--- config.mk ---
export PLATFORM = asap7
export DESIGN_NAME = univ_shift_reg_flat
export DESIGN_NICKNAME = d
export VERILOG_FILES = /design/src/rtl/univ_shift_reg_pkg.sv /design/src/rtl/univ_shift_reg_if.sv /design/src/rtl/univ_shift_reg_datapath.sv /design/src/rtl/univ_shift_reg.sv /design/src/flat_wrapper.sv
export SDC_FILE = /design/constraint.sdc
export NUM_CORES = 1
export LEC_CHECK = 0
export BUFFER_PORTS_ARGS = -buffer_cell BUFx4_ASAP7_75t_R
export CELL_PAD_IN_SITES_DETAIL_PLACEMENT = 1
export CELL_PAD_IN_SITES_GLOBAL_PLACEMENT = 2
export CORE_UTILIZATION = 34
export CORNER = BC
export DETAILED_ROUTE_END_ITERATION = 7
export PLACE_DENSITY_LB_ADDON = 0.1
export SLEW_MARGIN = 5
export SYNTH_ARGS = -nofsm -noshare
export SYNTH_HDL_FRONTEND = slang
export SYNTH_SLANG_ARGS = --single-unit
--- constraint.sdc ---
# times in ps, capacitances in fF
create_clock -name clk -period 165 [get_ports clk]
set_input_delay 24.75 -clock clk [delete_from_list [all_inputs] [get_ports clk]]
set_output_delay 24.75 -clock clk [all_outputs]
set_load 0.5 [all_outputs]
--- src/rtl/univ_shift_reg_pkg.sv ---
// Shared encodings for the universal shift register: operation modes, FSM
// states and the counter-width helper.
package univ_shift_pkg;

  localparam logic [1:0] MODE_HOLD = 2'b00;
  localparam logic [1:0] MODE_SHR  = 2'b01;
  localparam logic [1:0] MODE_SHL  = 2'b10;
  localparam logic [1:0] MODE_LOAD = 2'b11;

  typedef enum logic [0:0] {
    ST_IDLE  = 1'b0,
    ST_SHIFT = 1'b1
  } state_e;

  // Wide enough to hold burst lengths 0..width inclusive.
  function automatic int cnt_width(input int width);
    return $clog2(width + 1);
  endfunction

endpackage

--- src/rtl/univ_shift_reg_if.sv ---
// Control/data bundle for univ_shift_reg. master = driving side, slave = register.
interface univ_shift_reg_if
  import univ_shift_pkg::*;
#(
  parameter int WIDTH = 4
);
  localparam int CNT_W = cnt_width(WIDTH);

  // Handshake: start is a level request sampled only while idle; there is no
  // ready. busy is high throughout an accepted burst and done pulses for one
  // cycle once it completes, after which a new start is accepted at once.
  logic             en;
  logic [1:0]       mode;
  logic             rotate;
  logic             serial_in_msb;
  logic             serial_in_lsb;
  logic [WIDTH-1:0] parallel_in;
  logic             start;
  logic [CNT_W-1:0] burst_len;
  logic [WIDTH-1:0] parallel_out;
  logic             serial_out_msb;
  logic             serial_out_lsb;
  logic             busy;
  logic             done;
  logic             fsm_state;

  modport master (
    output en, mode, rotate, serial_in_msb, serial_in_lsb, parallel_in,
           start, burst_len,
    input  parallel_out, serial_out_msb, serial_out_lsb, busy, done, fsm_state
  );

  modport slave (
    input  en, mode, rotate, serial_in_msb, serial_in_lsb, parallel_in,
           start, burst_len,
    output parallel_out, serial_out_msb, serial_out_lsb, busy, done, fsm_state
  );

endinterface

--- src/rtl/univ_shift_reg_datapath.sv ---
// Combinational next-value mux: hold, shift right/left with fill selection, load.
module shift_datapath
  import univ_shift_pkg::*;
#(
  parameter int WIDTH = 4
) (
  input  logic [WIDTH-1:0] q,
  input  logic [1:0]       mode,
  input  logic             rotate,
  input  logic             serial_in_msb,
  input  logic             serial_in_lsb,
  input  logic [WIDTH-1:0] parallel_in,
  output logic [WIDTH-1:0] q_next
);

  logic fill_r;
  logic fill_l;

  assign fill_r = rotate ? q[0]       : serial_in_msb;
  assign fill_l = rotate ? q[WIDTH-1] : serial_in_lsb;

  always_comb begin
    q_next = q;
    case (mode)
      MODE_SHR:  q_next = {fill_r, q[WIDTH-1:1]};
      MODE_SHL:  q_next = {q[WIDTH-2:0], fill_l};
      MODE_LOAD: q_next = parallel_in;
      default:   q_next = q;
    endcase
  end

endmodule

--- src/rtl/univ_shift_reg.sv ---
// Universal shift register with single-step operations and an autonomous
// N-position burst engine reporting busy/done.
module univ_shift_reg
  import univ_shift_pkg::*;
#(
  parameter int WIDTH = 4
) (
  input logic            clk,
  input logic            reset_n,
  univ_shift_reg_if.slave bus
);

  localparam int CNT_W = cnt_width(WIDTH);
  localparam logic [0:0] S_IDLE  = ST_IDLE;
  localparam logic [0:0] S_SHIFT = ST_SHIFT;

  logic [0:0]       state;
  logic [CNT_W-1:0] cnt;
  logic             dir_left;
  logic             rot_lat;
  logic [WIDTH-1:0] q;
  logic [WIDTH-1:0] q_next;
  logic             done_r;
  logic [1:0]       dp_mode;
  logic             dp_rotate;
  logic             start_shift;

  // During a burst the datapath follows the latched direction/rotate, not the bus.
  assign dp_mode     = (state == S_SHIFT) ? (dir_left ? MODE_SHL : MODE_SHR) : bus.mode;
  assign dp_rotate   = (state == S_SHIFT) ? rot_lat : bus.rotate;
  assign start_shift = bus.start && (bus.mode == MODE_SHR || bus.mode == MODE_SHL);

  shift_datapath #(.WIDTH(WIDTH)) u_dp (
    .q             (q),
    .mode          (dp_mode),
    .rotate        (dp_rotate),
    .serial_in_msb (bus.serial_in_msb),
    .serial_in_lsb (bus.serial_in_lsb),
    .parallel_in   (bus.parallel_in),
    .q_next        (q_next)
  );

  always_ff @(posedge clk or negedge reset_n) begin
    if (!reset_n) begin
      state    <= S_IDLE;
      cnt      <= '0;
      dir_left <= 1'b0;
      rot_lat  <= 1'b0;
      q        <= '0;
      done_r   <= 1'b0;
    end else begin
      done_r <= 1'b0;
      case (state)
        S_IDLE: begin
          if (start_shift) begin
            // Zero-length burst completes immediately without touching data.
            if (bus.burst_len != '0) begin
              state    <= S_SHIFT;
              cnt      <= bus.burst_len;
              dir_left <= (bus.mode == MODE_SHL);
              rot_lat  <= bus.rotate;
            end else begin
              done_r <= 1'b1;
            end
          end else if (bus.en) begin
            q <= q_next;
          end
        end
        S_SHIFT: begin
          if (bus.en) begin
            q   <= q_next;
            cnt <= cnt - 1'b1;
            if (cnt == CNT_W'(1)) begin
              state  <= S_IDLE;
              done_r <= 1'b1;
            end
          end
        end
        default: state <= S_IDLE;
      endcase
    end
  end

  assign bus.parallel_out   = q;
  assign bus.serial_out_msb = q[WIDTH-1];
  assign bus.serial_out_lsb = q[0];
  assign bus.busy           = (state == S_SHIFT);
  assign bus.done           = done_r;
  assign bus.fsm_state      = state[0];

endmodule

--- src/flat_wrapper.sv ---
// flat-port wrapper written by rule: the top's interface ports become plain ports
module univ_shift_reg_flat import univ_shift_pkg::*;
#(
  parameter int WIDTH = 4
)
  (clk, reset_n, bus_en, bus_mode, bus_rotate, bus_serial_in_msb, bus_serial_in_lsb, bus_parallel_in, bus_start, bus_burst_len, bus_parallel_out, bus_serial_out_msb, bus_serial_out_lsb, bus_busy, bus_done, bus_fsm_state);
  univ_shift_reg_if #(.WIDTH(WIDTH)) bus_i ();
  input logic clk;
  input logic reset_n;
  input wire logic [$bits(bus_i.en)-1:0] bus_en;
  input wire logic [$bits(bus_i.mode)-1:0] bus_mode;
  input wire logic [$bits(bus_i.rotate)-1:0] bus_rotate;
  input wire logic [$bits(bus_i.serial_in_msb)-1:0] bus_serial_in_msb;
  input wire logic [$bits(bus_i.serial_in_lsb)-1:0] bus_serial_in_lsb;
  input wire logic [$bits(bus_i.parallel_in)-1:0] bus_parallel_in;
  input wire logic [$bits(bus_i.start)-1:0] bus_start;
  input wire logic [$bits(bus_i.burst_len)-1:0] bus_burst_len;
  output wire logic [$bits(bus_i.parallel_out)-1:0] bus_parallel_out;
  output wire logic [$bits(bus_i.serial_out_msb)-1:0] bus_serial_out_msb;
  output wire logic [$bits(bus_i.serial_out_lsb)-1:0] bus_serial_out_lsb;
  output wire logic [$bits(bus_i.busy)-1:0] bus_busy;
  output wire logic [$bits(bus_i.done)-1:0] bus_done;
  output wire logic [$bits(bus_i.fsm_state)-1:0] bus_fsm_state;
  assign bus_i.en = bus_en;
  assign bus_i.mode = bus_mode;
  assign bus_i.rotate = bus_rotate;
  assign bus_i.serial_in_msb = bus_serial_in_msb;
  assign bus_i.serial_in_lsb = bus_serial_in_lsb;
  assign bus_i.parallel_in = bus_parallel_in;
  assign bus_i.start = bus_start;
  assign bus_i.burst_len = bus_burst_len;
  assign bus_parallel_out = bus_i.parallel_out;
  assign bus_serial_out_msb = bus_i.serial_out_msb;
  assign bus_serial_out_lsb = bus_i.serial_out_lsb;
  assign bus_busy = bus_i.busy;
  assign bus_done = bus_i.done;
  assign bus_fsm_state = bus_i.fsm_state;
  univ_shift_reg #(.WIDTH(WIDTH)) u_core (.clk(clk), .reset_n(reset_n), .bus(bus_i));
endmodule
Word level (Yosys, flattened, before mapping)
Cells that the tools add are included.

operators by class
  mux-type cells = 23
  $add $sub $neg = 1
  reductions and logical operators = 5
  equal/unequal tests = 10
  bitwise operators = 1

operators by type and width
  kind                                                                number
  4-bit case mux with 3 select lines                                  1
  1-bit two-way mux                                                   11
  3-bit two-way mux                                                   3
  4-bit two-way mux                                                   2
  4-bit case mux with 2 select lines                                  1
  2-bit == test, second input constant                                3
  3-bit case mux with 2 select lines                                  1
  3-bit AND reduction                                                 2
  2-bit by 1-bit == test with 1-bit output, second input constant     2
  2-bit two-way mux                                                   2
  2-bit by 1-bit != test with 1-bit output, second input constant     2
  2-bit != test, second input constant                                2
  1-bit case mux with 2 select lines                                  2
  3-bit by 1-bit == test with 1-bit output, second input constant     1
  3-bit nonzero test                                                  1
  3-bit by 1-bit subtractor with 3-bit output, second input constant  1
  1-bit logical AND                                                   1
  1-bit logical OR                                                    1
  1-bit inverter                                                      1

storage, ports and cells
  word-level logic and storage cells = 46
  output and inout port bits = 9
  flip-flop bits (word level) = 11
  input port bits = 16

Logic depth before layout (Yosys ltp)
Gate-level depths: netlist of the first run.

  depth in word-level cells = 7
  mapped depth = 6
  depth with buffers taken out = 4

Cells and area by module
Synthesis of the first run repeated with hierarchy kept, for this count alone.

unflattened totals
  cells, all modules = 95
  area total of the unflattened synthesis = 12.160 sq um

modules (own cells, without submodules)
  module          cells each  instances  seq. area each (sq um)  area an instance (sq um)
  univ_shift_reg  73          1          4.170                   9.827
  shift_datapath  22          1          0.000                   2.333

Worst setup path after synthesis of the first run
Ideal clock, no wire load.

  path type = register -> register
  start = reg u_core.state (netlist: u_core.bus.busy)
  end = reg u_core.cnt[0]
  stages on the path, launching flop included = 6
  path buffers = 1
  arrival time = 128.2 ps
  period minus slack after synthesis = 143.1 ps
  setup slack = 21.9 ps
  path through = DFFASRHQNx1 BUFx6f AND2x2 AND3x4 AO32x1 NOR2x1

on the way
  cells in the longest elaborated chain, start to end = 3

ends and longest elaborated chain
  what                                                       RTL line              RTL
  start, declared                                            univ_shift_reg.sv:17  logic [0:0] state;
  start signal, assigned                                     univ_shift_reg.sv:45  state <= S_IDLE;
  start signal, assigned                                     univ_shift_reg.sv:58  state <= S_SHIFT;
  start signal, assigned                                     univ_shift_reg.sv:74  state <= S_IDLE;
  1-bit inverter (no source line)                            n/a
  2-bit by 1-bit != test with 1-bit output (no source line)  n/a
  3-bit AND reduction (no source line)                       n/a
  end signal, assigned                                       univ_shift_reg.sv:59  cnt <= bus.burst_len;
  end signal, assigned                                       univ_shift_reg.sv:72  cnt <= cnt - 1'b1;
  end, declared                                              univ_shift_reg.sv:18  logic [CNT_W-1:0] cnt;

Several ways; a longest one is shown, not always the timed one.
A chain may end at the register's enable or synchronous reset.

Worst setup path in the final report of the first run
  start = reg u_core.state (netlist: u_core.bus.busy)
  end = reg u_core.q[3] (netlist: u_core.bus.parallel_out[3])

on the way
  cells in the longest elaborated chain, start to end = 6

ends and longest elaborated chain
  what                                                    RTL line                                    RTL
  2-bit two-way mux or 1-bit two-way mux (tied branches)  univ_shift_reg.sv:29, univ_shift_reg.sv:30
  2-bit == test (tied with other cells)                   univ_shift_reg_datapath.sv:24               case (mode)
  4-bit case mux with 3 select lines                      univ_shift_reg_datapath.sv:24
  4-bit two-way mux                                       univ_shift_reg.sv:65, univ_shift_reg.sv:70
  4-bit two-way mux                                       univ_shift_reg.sv:55                        if (start_shift) begin
  4-bit case mux with 2 select lines                      univ_shift_reg.sv:53                        case (state)
  end signal, assigned                                    univ_shift_reg.sv:66                        q <= q_next;
  end signal, assigned                                    univ_shift_reg.sv:71                        q <= q_next;
  end, declared                                           univ_shift_reg.sv:21                        logic [WIDTH-1:0] q;

Several ways; a longest one is shown, not always the timed one. The select of a mux whose other input is x is not followed.

==> impl_metrics.py, run 1 <==
metrics = {
    "logic_synthesis": {
        "yosysUniqueCellTypes": 30,
        "syn_area_um2": 13.1,
        "synth-main-ff-cell": "DFFASRHQNx1",
        "netlist_instances": 98,
        "ys_seq_area_share_pct": 31.9,
        "yosys.area.top_type_share_pct": 31.9,
        "yosysTopAreaCell": "DFFASRHQNx1",
        "yosys-top-cells-area": "DFFASRHQNx1 32%, AO21x1 6.7%, OA31x2 5.0%",
        "yosysMostFrequentCell": "DFFASRHQNx1",
        "netlist_top_cells_count": "11 x DFFASRHQNx1, 10 x AO21x1, 10 x INVx1",
        "synth-seq-cells": 11,
        "synth_area_per_cell_um2": 0.133,
        "synth_warnings": 1,
        "async_reset_ff_share_pct": 100,
    },
    "power_and_ir_drop": {
        "pwr-share-comb_pct": 63.4,
        "swShare_pct": 37.0,
        "power_frac_seq_pct": 28.0,
        "ir_worst_vdd_mv": 6.77,
        "p_int_w": 0.000483,
        "p_switching_w": 0.000284,
        "leakage_nw": 8.80,
        "power_density_nw_per_um2": 45100,
        "power_w": 0.000767,
        "clockPowerShare_pct": 8.6,
    },
    "drt": {
        "wl_m3_um": 119,
        "drt-wirelength-per-cell_um": 1.54,
        "drt-m2-wl_um": 114,
        "drc_errors": 0,
        "ant_nets": 0,
        "dr.pass1.iters": 2,
        "viasPerCell": 5.63,
        "routed-wl-m4_um": 22,
        "wl_um": 270,
        "num_vias": 986,
        "drtIter0Drc": 5,
    },
    "critical_path": {
        "arrival_ps": 176,
        "critPathBufInv": 1,
        "path_cells": "BUFx6f, NAND2x1, AND2x2, OA211x2, OA31x2",
        "critical_path_required_ps": 181,
        "crit_type": "flip-flop to flip-flop",
        "r2r-end": "u_core.bus.parallel_out[3]$_DFFE_PN0P_",
        "cp-end-kind": "flip-flop",
        "critical_path_peak_fanout": 17,
        "r2r_cells": 5,
        "cp_top_family": "flip-flops",
        "worst_r2r_startpoint": "u_core.bus.busy$_DFF_PN0_",
        "cp.depth": 5,
        "start_kind": "flip-flop",
        "cp_slowest_cell": "DFFASRHQNx1",
        "reg2reg_slack_ps": 5,
        "max_stage_delay_ps": 43,
    },
    "clock_network": {
        "post-cts-setup-buffers": 0,
        "cts_tree": "done",
        "cts_root_buf": "BUFx2",
        "clk_latency_ps": 30,
        "clock_path_buffers": 2,
        "cts_made_buffers": 3,
        "numClockSinks": 11,
        "clk_pin_slew_ps": 16,
        "cts.repair.resized": 0,
        "ctsHtreeMaxLevel": 1,
    },
    "die": {
        "row_count": 22,
        "dieArea_um2": 67.2,
        "die_x_um": 8.20,
        "ios": 25,
        "coreArea_um2": 36.6,
        "start_util_pct": 35.7,
        "die_h_um": 8.20,
    },
    "timing": {
        "layout_worst_path_cycle_share_pct": 96.8,
        "period_minus_slack_ps": 160,
        "hold_violations": 0,
        "tightest_slew_ps": 40.0,
        "setup_slack_ps": 5.34,
        "max_freq_mhz": 6260,
        "setup_tns_ps": 0,
        "slew_violations": 0,
        "rsz0062_at_grt": "false",
        "relSlewSlack_pct": 87.5,
        "setup_viol": 0,
        "fin_worst_skew_ps": 2.20,
    },
    "grt": {
        "grt_pass1_wl_um": 443,
        "grt_max_degree": 18,
        "grt_pass1_vias": 970,
        "track_usage_pct": 5.21,
        "overflow": 0,
    },
    "final_layout": {
        "fin_area_um2": 17.0,
        "final_layout_size_suffix_gt1_share_pct": 42.7,
        "final_util_pct": 46.5,
        "multi_input_area_um2": 7.57,
        "antenna_cells": 0,
        "nNetsFinal": 148,
        "nFillCells": 251,
        "syn2layout_area_growth_pct": 30.2,
        "register_area_um2": 4.17,
    },
    "place": {
        "place_congestion": 0.470,
        "hpwlAfterDp_um": 231,
        "pre_cts_slack_ps": 8.85,
        "dpl_cell_area_um2": 16.7,
        "portBuffers": 24,
    },
    "run_status": {
        "run_status": "completed",
    },
    "hold_path": {
        "hp-class": "primary input to asynchronous set/reset pin",
    },
    "run": {
        "drv_cap": 0,
    },
}
## state kept, by name (all words and copies together) (netlist names)
register,cells
u_core.bus.parallel_out,4
u_core.cnt,3
u_core.bus.busy,1
u_core.bus.done,1
u_core.dir_left,1
u_core.rot_lat,1
## worst max path at each step
stage / endpoint / from
final: u_core.bus.parallel_out[3]$_DFFE_PN0P_ / u_core.bus.busy$_DFF_PN0_
after global routing: u_core.cnt[0]$_DFFE_PN0P_ / u_core.bus.busy$_DFF_PN0_
after CTS: u_core.bus.parallel_out[3]$_DFFE_PN0P_ / u_core.bus.busy$_DFF_PN0_
after detailed placement: u_core.cnt[0]$_DFFE_PN0P_ / u_core.bus.busy$_DFF_PN0_
after global placement: u_core.cnt[0]$_DFFE_PN0P_ / u_core.bus.busy$_DFF_PN0_
after floorplan: u_core.cnt[0]$_DFFE_PN0P_ / u_core.bus.busy$_DFF_PN0_
## layout by cell type, fill, tap and decap left out, drive strengths merged, types with 2 or more instances in the layout
master,count
TIEHI,11
AND3,3
OA21,6
XOR2,2
NAND2,6
AND4,2
OA211,3
AND2,5
INV,12
AO32,4
OR3,4
OR2,2
NAND3,2
AO21,10
AOI21,2
OA31,3
DFFASRHQN,11
OAI21,3
BUF,30
NOR2,4
## final cells by class
| class | count | area share, % |
|---|---|---|
| tie cells | 11 | 2.83 |
| clock buffers | 4 | 1.71 |
| well taps | 44 | 7.54 |
| inverters | 12 | 3.26 |
| multi-input cells | 67 | 44.5 |
| flip-flops and latches | 11 | 24.5 |
| repair buffers | 26 | 15.7 |
## worst reg2reg max path: cells and delay by family, from the launching register on
family | cells | stage delay [ps]
flip-flops | 1 | 43
AO/OA/AOI/OAI | 2 | 39
buffers and inverters | 1 | 21
AND/OR/NAND/NOR | 2 | 42
## cell families (layout without fill, tap and decap cells)
group	count (synthesis)	count (layout)	synth area share, %
compound gates	34	34	30.9
xor+xnor	3	3	3.79
fa+ha+maj	1	1	1.00
buf+inv	19	42	9.82
flops	11	11	31.9
other cells	1	11	0.335
simple gates	29	29	22.2
## metal layers
metal	GRT usage [%]	share of wire, %	vias to the layer above
M3	9.34	44	46
M7	0	0	-
M6	0	0	0
M1	-	-	395
M5	2.45	5.6	0
M4	2.03	8.1	16
M2	12.0	42	529
## through the flow
stage | std cells | hold WS (ps)
after floorplan | 108 | 7.85
after global placement | 170 | 34.4
after detailed placement | 170 | 34.4
after CTS | 175 | 4.74
after global routing | 175 | 3.78
final | 175 | 4.25
## timing repair
item,4_1_cts,5_1_grt
endpoints found under the hold margin,11,0
hold buffers,1,0
endpoints found under the setup margin,0,0
## power groups by stage
stage | clock network, W | logic (W) | registers (W)
after detailed placement | 0 | 0.000491 | 0.000218
after CTS | 0.0000663 | 0.000492 | 0.000215
after global routing | 0.0000694 | 0.000510 | 0.000218
final | 0.0000658 | 0.000486 | 0.000215
after global placement | 0 | 0.000488 | 0.000217
after floorplan | 0 | 0.000394 | 0.000211
Power figures use the tool's default switching activity.
==> run 2, diff against run 1 <==
--- a/config.mk
+++ b/config.mk
@@ -8,10 +8,11 @@
 export BUFFER_PORTS_ARGS = -buffer_cell BUFx4_ASAP7_75t_R
 export CELL_PAD_IN_SITES_DETAIL_PLACEMENT = 1
 export CELL_PAD_IN_SITES_GLOBAL_PLACEMENT = 2
-export CORE_UTILIZATION = 34
+export CORE_UTILIZATION = 36
 export CORNER = BC
 export DETAILED_ROUTE_END_ITERATION = 7
 export PLACE_DENSITY_LB_ADDON = 0.1
+export SETUP_SLACK_MARGIN = 10.0
 export SLEW_MARGIN = 5
 export SYNTH_ARGS = -nofsm -noshare
 export SYNTH_HDL_FRONTEND = slang
==> constraint.sdc (replaced) <==
# times in ps, capacitances in fF
create_clock -name clk -period 200 [get_ports clk]
set_input_delay 30 -clock clk [delete_from_list [all_inputs] [get_ports clk]]
set_output_delay 30 -clock clk [all_outputs]
set_load 0.5 [all_outputs]
==> run 2 against run 1 <==
Compared with the run above: register-to-register slack gained 18 ps; setup slack gained 13 ps; highest routed layer unchanged; clock power decreased by 17%; final area shrank 0.34%.
==> impl_metrics.py, run 2 (synthesis results as in run 1) <==
metrics = {
    "clock_network": {
        "numClockSinks": 11,
        "holdBufCountCts": 1,
        "cts.repair.resized": 0,
        "clk_pin_slew_ps": 16,
        "clk_latency_ps": 29,
        "cts_tree": "done",
        "post-cts-setup-buffers": 0,
        "clock_path_buffers": 2,
        "cts_root_buf": "BUFx2",
        "ctsHtreeMaxLevel": 1,
        "cts_made_buffers": 3,
    },
    "drt": {
        "routed-wl-m4_um": 12,
        "drt-m2-wl_um": 115,
        "drtIter0Drc": 25,
        "wl_m3_um": 130,
        "ant_nets": 0,
        "dr.pass1.iters": 3,
        "num_vias": 1013,
        "drt-wirelength-per-cell_um": 1.55,
        "wl_um": 272,
        "drc_errors": 0,
        "viasPerCell": 5.79,
    },
    "run": {
        "drv_cap": 0,
    },
    "timing": {
        "relSlewSlack_pct": 77.9,
        "period_minus_slack_ps": 181,
        "setup_tns_ps": 0,
        "tightest_slew_ps": 70.7,
        "setup_viol": 0,
        "rsz0062_at_grt": "false",
        "slew_violations": 0,
        "max_freq_mhz": 5510,
        "layout_worst_path_cycle_share_pct": 90.7,
        "holdWs_ps": 10.6,
        "hold_violations": 0,
        "setup_slack_ps": 18.6,
        "fin_worst_skew_ps": 2.22,
    },
    "die": {
        "die_h_um": 8.02,
        "dieArea_um2": 64.4,
        "ios": 25,
        "coreArea_um2": 35.6,
        "die_x_um": 8.02,
        "row_count": 22,
        "start_util_pct": 36.7,
    },
    "power_and_ir_drop": {
        "ir_worst_vdd_mv": 6.10,
        "power_density_nw_per_um2": 37200,
        "leakage_nw": 8.74,
        "power_w": 0.000630,
    },
    "final_layout": {
        "final_layout_size_suffix_gt1_share_pct": 42.7,
        "nFillCells": 245,
        "syn2layout_area_growth_pct": 29.8,
        "nNetsFinal": 148,
        "final_common_cell": "BUFx4",
        "largest_reg_flops": 4,
        "antenna_cells": 0,
        "final_cell_mix": "24 x BUFx4, 11 x DFFASRHQNx1, 11 x TIEHIx1",
        "final_util_pct": 47.6,
    },
    "hold_path": {
        "hp-class": "primary input to asynchronous set/reset pin",
    },
    "critical_path": {
        "reg2reg_slack_ps": 23,
        "worst_r2r_startpoint": "u_core.bus.busy$_DFF_PN0_",
        "arrival_ps": 151,
        "critical_path_required_ps": 170,
        "cp-end-kind": "primary output",
        "crit_path_end": "bus_fsm_state",
        "crit_path_start": "u_core.bus.busy$_DFF_PN0_",
        "critical_path_peak_fanout": 12,
        "start_kind": "flip-flop",
        "r2r-end": "u_core.bus.parallel_out[2]$_DFFE_PN0P_",
        "r2r_cells": 4,
        "crit_type": "flip-flop to primary output",
    },
    "place": {
        "hpwlAfterDp_um": 227,
        "place_congestion": 0.463,
        "pre_cts_slack_ps": 26.6,
        "portBuffers": 24,
    },
    "grt": {
        "grt_pass1_vias": 1010,
        "track_usage_pct": 5.43,
        "overflow": 0,
        "grt_pass1_wl_um": 454,
        "grt_max_degree": 13,
    },
    "run_status": {
        "run_status": "completed",
    },
}
==> run 2: changes by cell type in the layout (fill, tap and decap cells not counted) <==
| cell | previous run | this run |
|---|---|---|
| BUFx3 | 0 | 1 |
| BUFx6f | 1 | 0 |
==> run 2: worst min-delay path by stage <==
stage	end	slack, ps	depth (start not counted)
after floorplan	u_core.bus.busy$_DFF_PN0_	13	0
after global placement	u_core.bus.parallel_out[0]$_DFFE_PN0P_	39	1
after detailed placement	u_core.bus.parallel_out[0]$_DFFE_PN0P_	39	1
after CTS	u_core.bus.parallel_out[1]$_DFFE_PN0P_	11	2
after global routing	u_core.bus.parallel_out[3]$_DFFE_PN0P_	10	2
final	u_core.bus.parallel_out[1]$_DFFE_PN0P_	11	2
==> run 2: per-stage QoR <==
stage                     instance area (um2)  cells
final                                    17.0    175
after global routing                     17.0    175
after global placement                   16.6    170
after CTS                                17.0    175
after detailed placement                 16.6    170
after floorplan                          13.5    108
==> run 2: power by group <==
part | switching [W] | internal [W] | leakage (nW)
Combinational | 0.000160 | 0.000226 | 7.26
Sequential | 0.0000470 | 0.000142 | 1.31
Clock | 0.0000281 | 0.0000265 | 0.174
==> run 2: final cells by class <==
| cell class | count | area (um2) | share of cell area (%) |
|---|---|---|---|
| well taps | 44 | 1.28 | 7.57 |
| clock buffers | 4 | 0.292 | 1.72 |
| tie cells | 11 | 0.481 | 2.84 |
| flip-flops and latches | 11 | 4.17 | 24.6 |
| multi-input cells | 67 | 7.57 | 44.6 |
| repair buffers | 26 | 2.61 | 15.4 |
| inverters | 12 | 0.554 | 3.27 |
==> run 2: critical path, stage by stage, from the launching register on <==
cell         delay (ps)
DFFASRHQNx1          71
INVx2                26
BUFx4                24
==> run 2: routing by layer <==
layer	track usage, %	vias to the layer above	part of all wire (%)
M1	-	394	-
M2	12.7	559	42
M3	10.5	45	48
M4	0.503	15	4.4
M5	2.78	0	5.1
M6	0	0	0
M7	0	-	0
==> run 3, diff against run 2 <==
--- a/config.mk
+++ b/config.mk
@@ -8,7 +8,7 @@
 export BUFFER_PORTS_ARGS = -buffer_cell BUFx4_ASAP7_75t_R
 export CELL_PAD_IN_SITES_DETAIL_PLACEMENT = 1
 export CELL_PAD_IN_SITES_GLOBAL_PLACEMENT = 2
-export CORE_UTILIZATION = 36
+export CORE_UTILIZATION = 33
 export CORNER = BC
 export DETAILED_ROUTE_END_ITERATION = 7
 export PLACE_DENSITY_LB_ADDON = 0.1
@@ -16,4 +16,6 @@
 export SLEW_MARGIN = 5
 export SYNTH_ARGS = -nofsm -noshare
 export SYNTH_HDL_FRONTEND = slang
+export SYNTH_HIERARCHICAL = 1
+export SYNTH_MINIMUM_KEEP_SIZE = 0
 export SYNTH_SLANG_ARGS = --single-unit
==> constraint.sdc (replaced) <==
# times in ps, capacitances in fF
create_clock -name clk -period 190 [get_ports clk]
set_input_delay 28.5 -clock clk [delete_from_list [all_inputs] [get_ports clk]]
set_output_delay 28.5 -clock clk [all_outputs]
set_load 0.5 [all_outputs]
==> run 3 against run 2 <==
Compared with the run above: setup slack lost 8.8 ps; register-to-register slack worse by 13 ps; first-iteration DRC count is 24% lower; global-route usage down 0.097 points; sequential power up 3%; clock power up 8.8%; synthesized area fell by 6.9%.
==> impl_metrics.py, run 3 <==
metrics = {
    "logic_synthesis": {
        "yosys-top-cells-area": "DFFASRHQNx1 34%, OA21x2 9.2%, NAND2x1 5.8%",
        "yosysMostFrequentCell": "INVx1",
        "synth-seq-cells": 11,
        "netlist_top_cells_count": "12 x INVx1, 11 x DFFASRHQNx1, 11 x OA21x2",
        "yosys.area.top_type_share_pct": 34.3,
        "ys_seq_area_share_pct": 34.3,
        "synth_warnings": 34,
        "yosysUniqueCellTypes": 29,
        "syn_area_um2": 12.2,
        "yosysTopAreaCell": "DFFASRHQNx1",
        "netlist_instances": 95,
        "async_reset_ff_share_pct": 100,
        "synth-main-ff-cell": "DFFASRHQNx1",
        "synth_area_per_cell_um2": 0.128,
    },
    "critical_path": {
        "crit_path_end": "u_core/bus.parallel_out[2]$_DFFE_PN0P_",
        "path_cells": "INVx4, AND2x4, AOI21x1, OR2x2, OA211x2, AO21x2, OA21x2",
        "critical_path_peak_fanout": 5,
        "cp_slowest_cell": "DFFASRHQNx1",
        "arrival_ps": 207,
        "critical_path_required_ps": 217,
        "crit_type": "flip-flop to flip-flop",
        "r2r_cells": 7,
        "worst_r2r_startpoint": "u_core/bus.busy$_DFF_PN0_",
        "max_stage_delay_ps": 59,
        "crit_path_start": "u_core/bus.busy$_DFF_PN0_",
        "reg2reg_slack_ps": 10,
        "start_kind": "flip-flop",
        "cp-end-kind": "flip-flop",
        "r2r-end": "u_core/bus.parallel_out[2]$_DFFE_PN0P_",
    },
    "drt": {
        "dr.pass1.iters": 2,
        "num_vias": 972,
        "drc_errors": 0,
        "drtIter0Drc": 19,
        "ant_nets": 0,
        "wl_um": 266,
        "drt-wirelength-per-cell_um": 1.49,
        "viasPerCell": 5.46,
    },
    "timing": {
        "slew_violations": 0,
        "setup_slack_ps": 9.79,
        "max_freq_mhz": 5550,
        "fin_worst_skew_ps": 2.04,
        "layout_worst_path_cycle_share_pct": 94.8,
        "setup_tns_ps": 0,
        "rsz0062_at_grt": "true",
        "relSlewSlack_pct": 86.4,
        "period_minus_slack_ps": 180,
        "setup_viol": 0,
        "holdWs_ps": 6.90,
        "hold_violations": 0,
        "tightest_slew_ps": 43.5,
    },
    "die": {
        "dieArea_um2": 65.1,
        "ios": 25,
        "row_count": 22,
        "die_x_um": 8.07,
        "die_h_um": 8.07,
        "start_util_pct": 34.2,
        "coreArea_um2": 35.6,
    },
    "place": {
        "place_congestion": 0.461,
        "dp_cells": 170,
        "hpwlAfterDp_um": 217,
        "portBuffers": 24,
        "pre_cts_slack_ps": 7.49,
    },
    "final_layout": {
        "antenna_cells": 0,
        "syn2layout_area_growth_pct": 39.3,
        "final_layout_size_suffix_gt1_share_pct": 56.7,
        "final_common_cell": "BUFx4",
        "final_cell_mix": "24 x BUFx4, 11 x INVx1, 11 x OA21x2, 11 x DFFASRHQNx1, 11 x TIEHIx1",
        "largest_reg_flops": 4,
        "nNetsFinal": 151,
        "stdcell_count": 178,
    },
    "power_and_ir_drop": {
        "power_density_nw_per_um2": 45200,
        "ir_worst_vdd_mv": 7.08,
        "leakage_nw": 9.28,
    },
    "grt": {
        "grt_pass1_wl_um": 438,
        "grt_max_degree": 12,
        "grt_pass1_vias": 987,
        "overflow": 0,
        "track_usage_pct": 5.33,
    },
    "clock_network": {
        "ctsHtreeMaxLevel": 1,
        "clk_pin_slew_ps": 17,
        "cts_tree": "done",
        "cts_made_buffers": 3,
        "numClockSinks": 11,
        "clock_path_buffers": 2,
        "clk_latency_ps": 30,
        "cts_root_buf": "BUFx2",
    },
    "run_status": {
        "run_status": "completed",
    },
    "hold_path": {
        "hp-class": "primary input to asynchronous set/reset pin",
    },
    "run": {
        "drv_cap": 0,
    },
}
==> run 3: cell types whose count changed in the layout (fill, tap and decap cells not counted), sizes merged, moves of 2 or more <==
cell	previous run	this run
OA21	6	11
OR2	2	4
NAND2	6	8
AO32	4	2
AND3	3	1
NAND3	2	0
OR3	4	2
AO211	0	2
OA31	3	0
INV	12	14
BUF	30	35
==> run 3: final cells by class <==
cell class | instances | area (um2)
Clock buffer | 4 | 0.292
Timing Repair Buffer | 31 | 3.11
Fill cell | 249 | 18.7
Tie cell | 11 | 0.481
Inverter | 14 | 0.685
Tap cell | 44 | 1.28
Sequential cell | 11 | 4.17
Multi-Input combinational cell | 63 | 6.93
==> run 3: routing by layer <==
layer,up-vias,track usage (%),routed length (um)
M1,379,-,-
M2,523,12.0,114
M3,48,9.32,114
M4,22,1.95,16
M5,0,3.17,20
M6,0,0,0
M7,-,0,0
==> run 3: per-stage QoR <==
step / instance area (um2) / total power [W] / util, %
2_1_floorplan: 12.7 / 0.000586 / -
3_3_place_gp: 16.2 / 0.000685 / 45.4
3_5_place_dp: 16.2 / 0.000687 / 45.4
4_1_cts: 16.7 / 0.000760 / 46.9
5_1_grt: 16.9 / 0.000796 / 47.6
6_report: 16.9 / 0.000765 / 47.6
==> run 3: cells by family (layout without fill, tap and decap cells) <==
group | after synthesis | in the layout | share of synthesized area (%)
compound gates | 33 | 33 | 30.7
simple gates | 27 | 27 | 20.5
buf+inv | 20 | 49 | 10.1
flops | 11 | 11 | 34.3
xor+xnor | 3 | 3 | 4.08
other cells | 1 | 11 | 0.360
==> run 3: timing repair <==
action                                  CTS  global route
hold buffers                              1             0
endpoints found under the setup margin    5             5
endpoints found under the hold margin    11             0
cloned                                    0             0
resized for setup                         0             4
setup buffers                             2             1
pin swaps                                 2             2
==> run 3: power by group <==
part	switching, W	internal, W	leakage [nW]
Sequential	0.0000465	0.000149	1.31
Clock	0.0000315	0.0000279	0.174
Combinational	0.000190	0.000321	7.80
Total	0.000268	0.000497	9.28
==> run 3: critical path: cells and delay by family (launching register included) <==
kind | cells | cell delay (ps)
compound gates | 4 | 71
flops | 1 | 59
simple gates | 2 | 36
buf+inv | 1 | 10
==> run 3: worst min-delay path by stage <==
stage / end / slack, ps
6_report: u_core/cnt[0]$_DFFE_PN0P_ / 7
5_1_grt: u_core/cnt[0]$_DFFE_PN0P_ / 7
4_1_cts: u_core/cnt[0]$_DFFE_PN0P_ / 8
3_5_place_dp: u_core/cnt[0]$_DFFE_PN0P_ / 38
3_3_place_gp: u_core/cnt[0]$_DFFE_PN0P_ / 38
2_1_floorplan: u_core/bus.busy$_DFF_PN0_ / 12
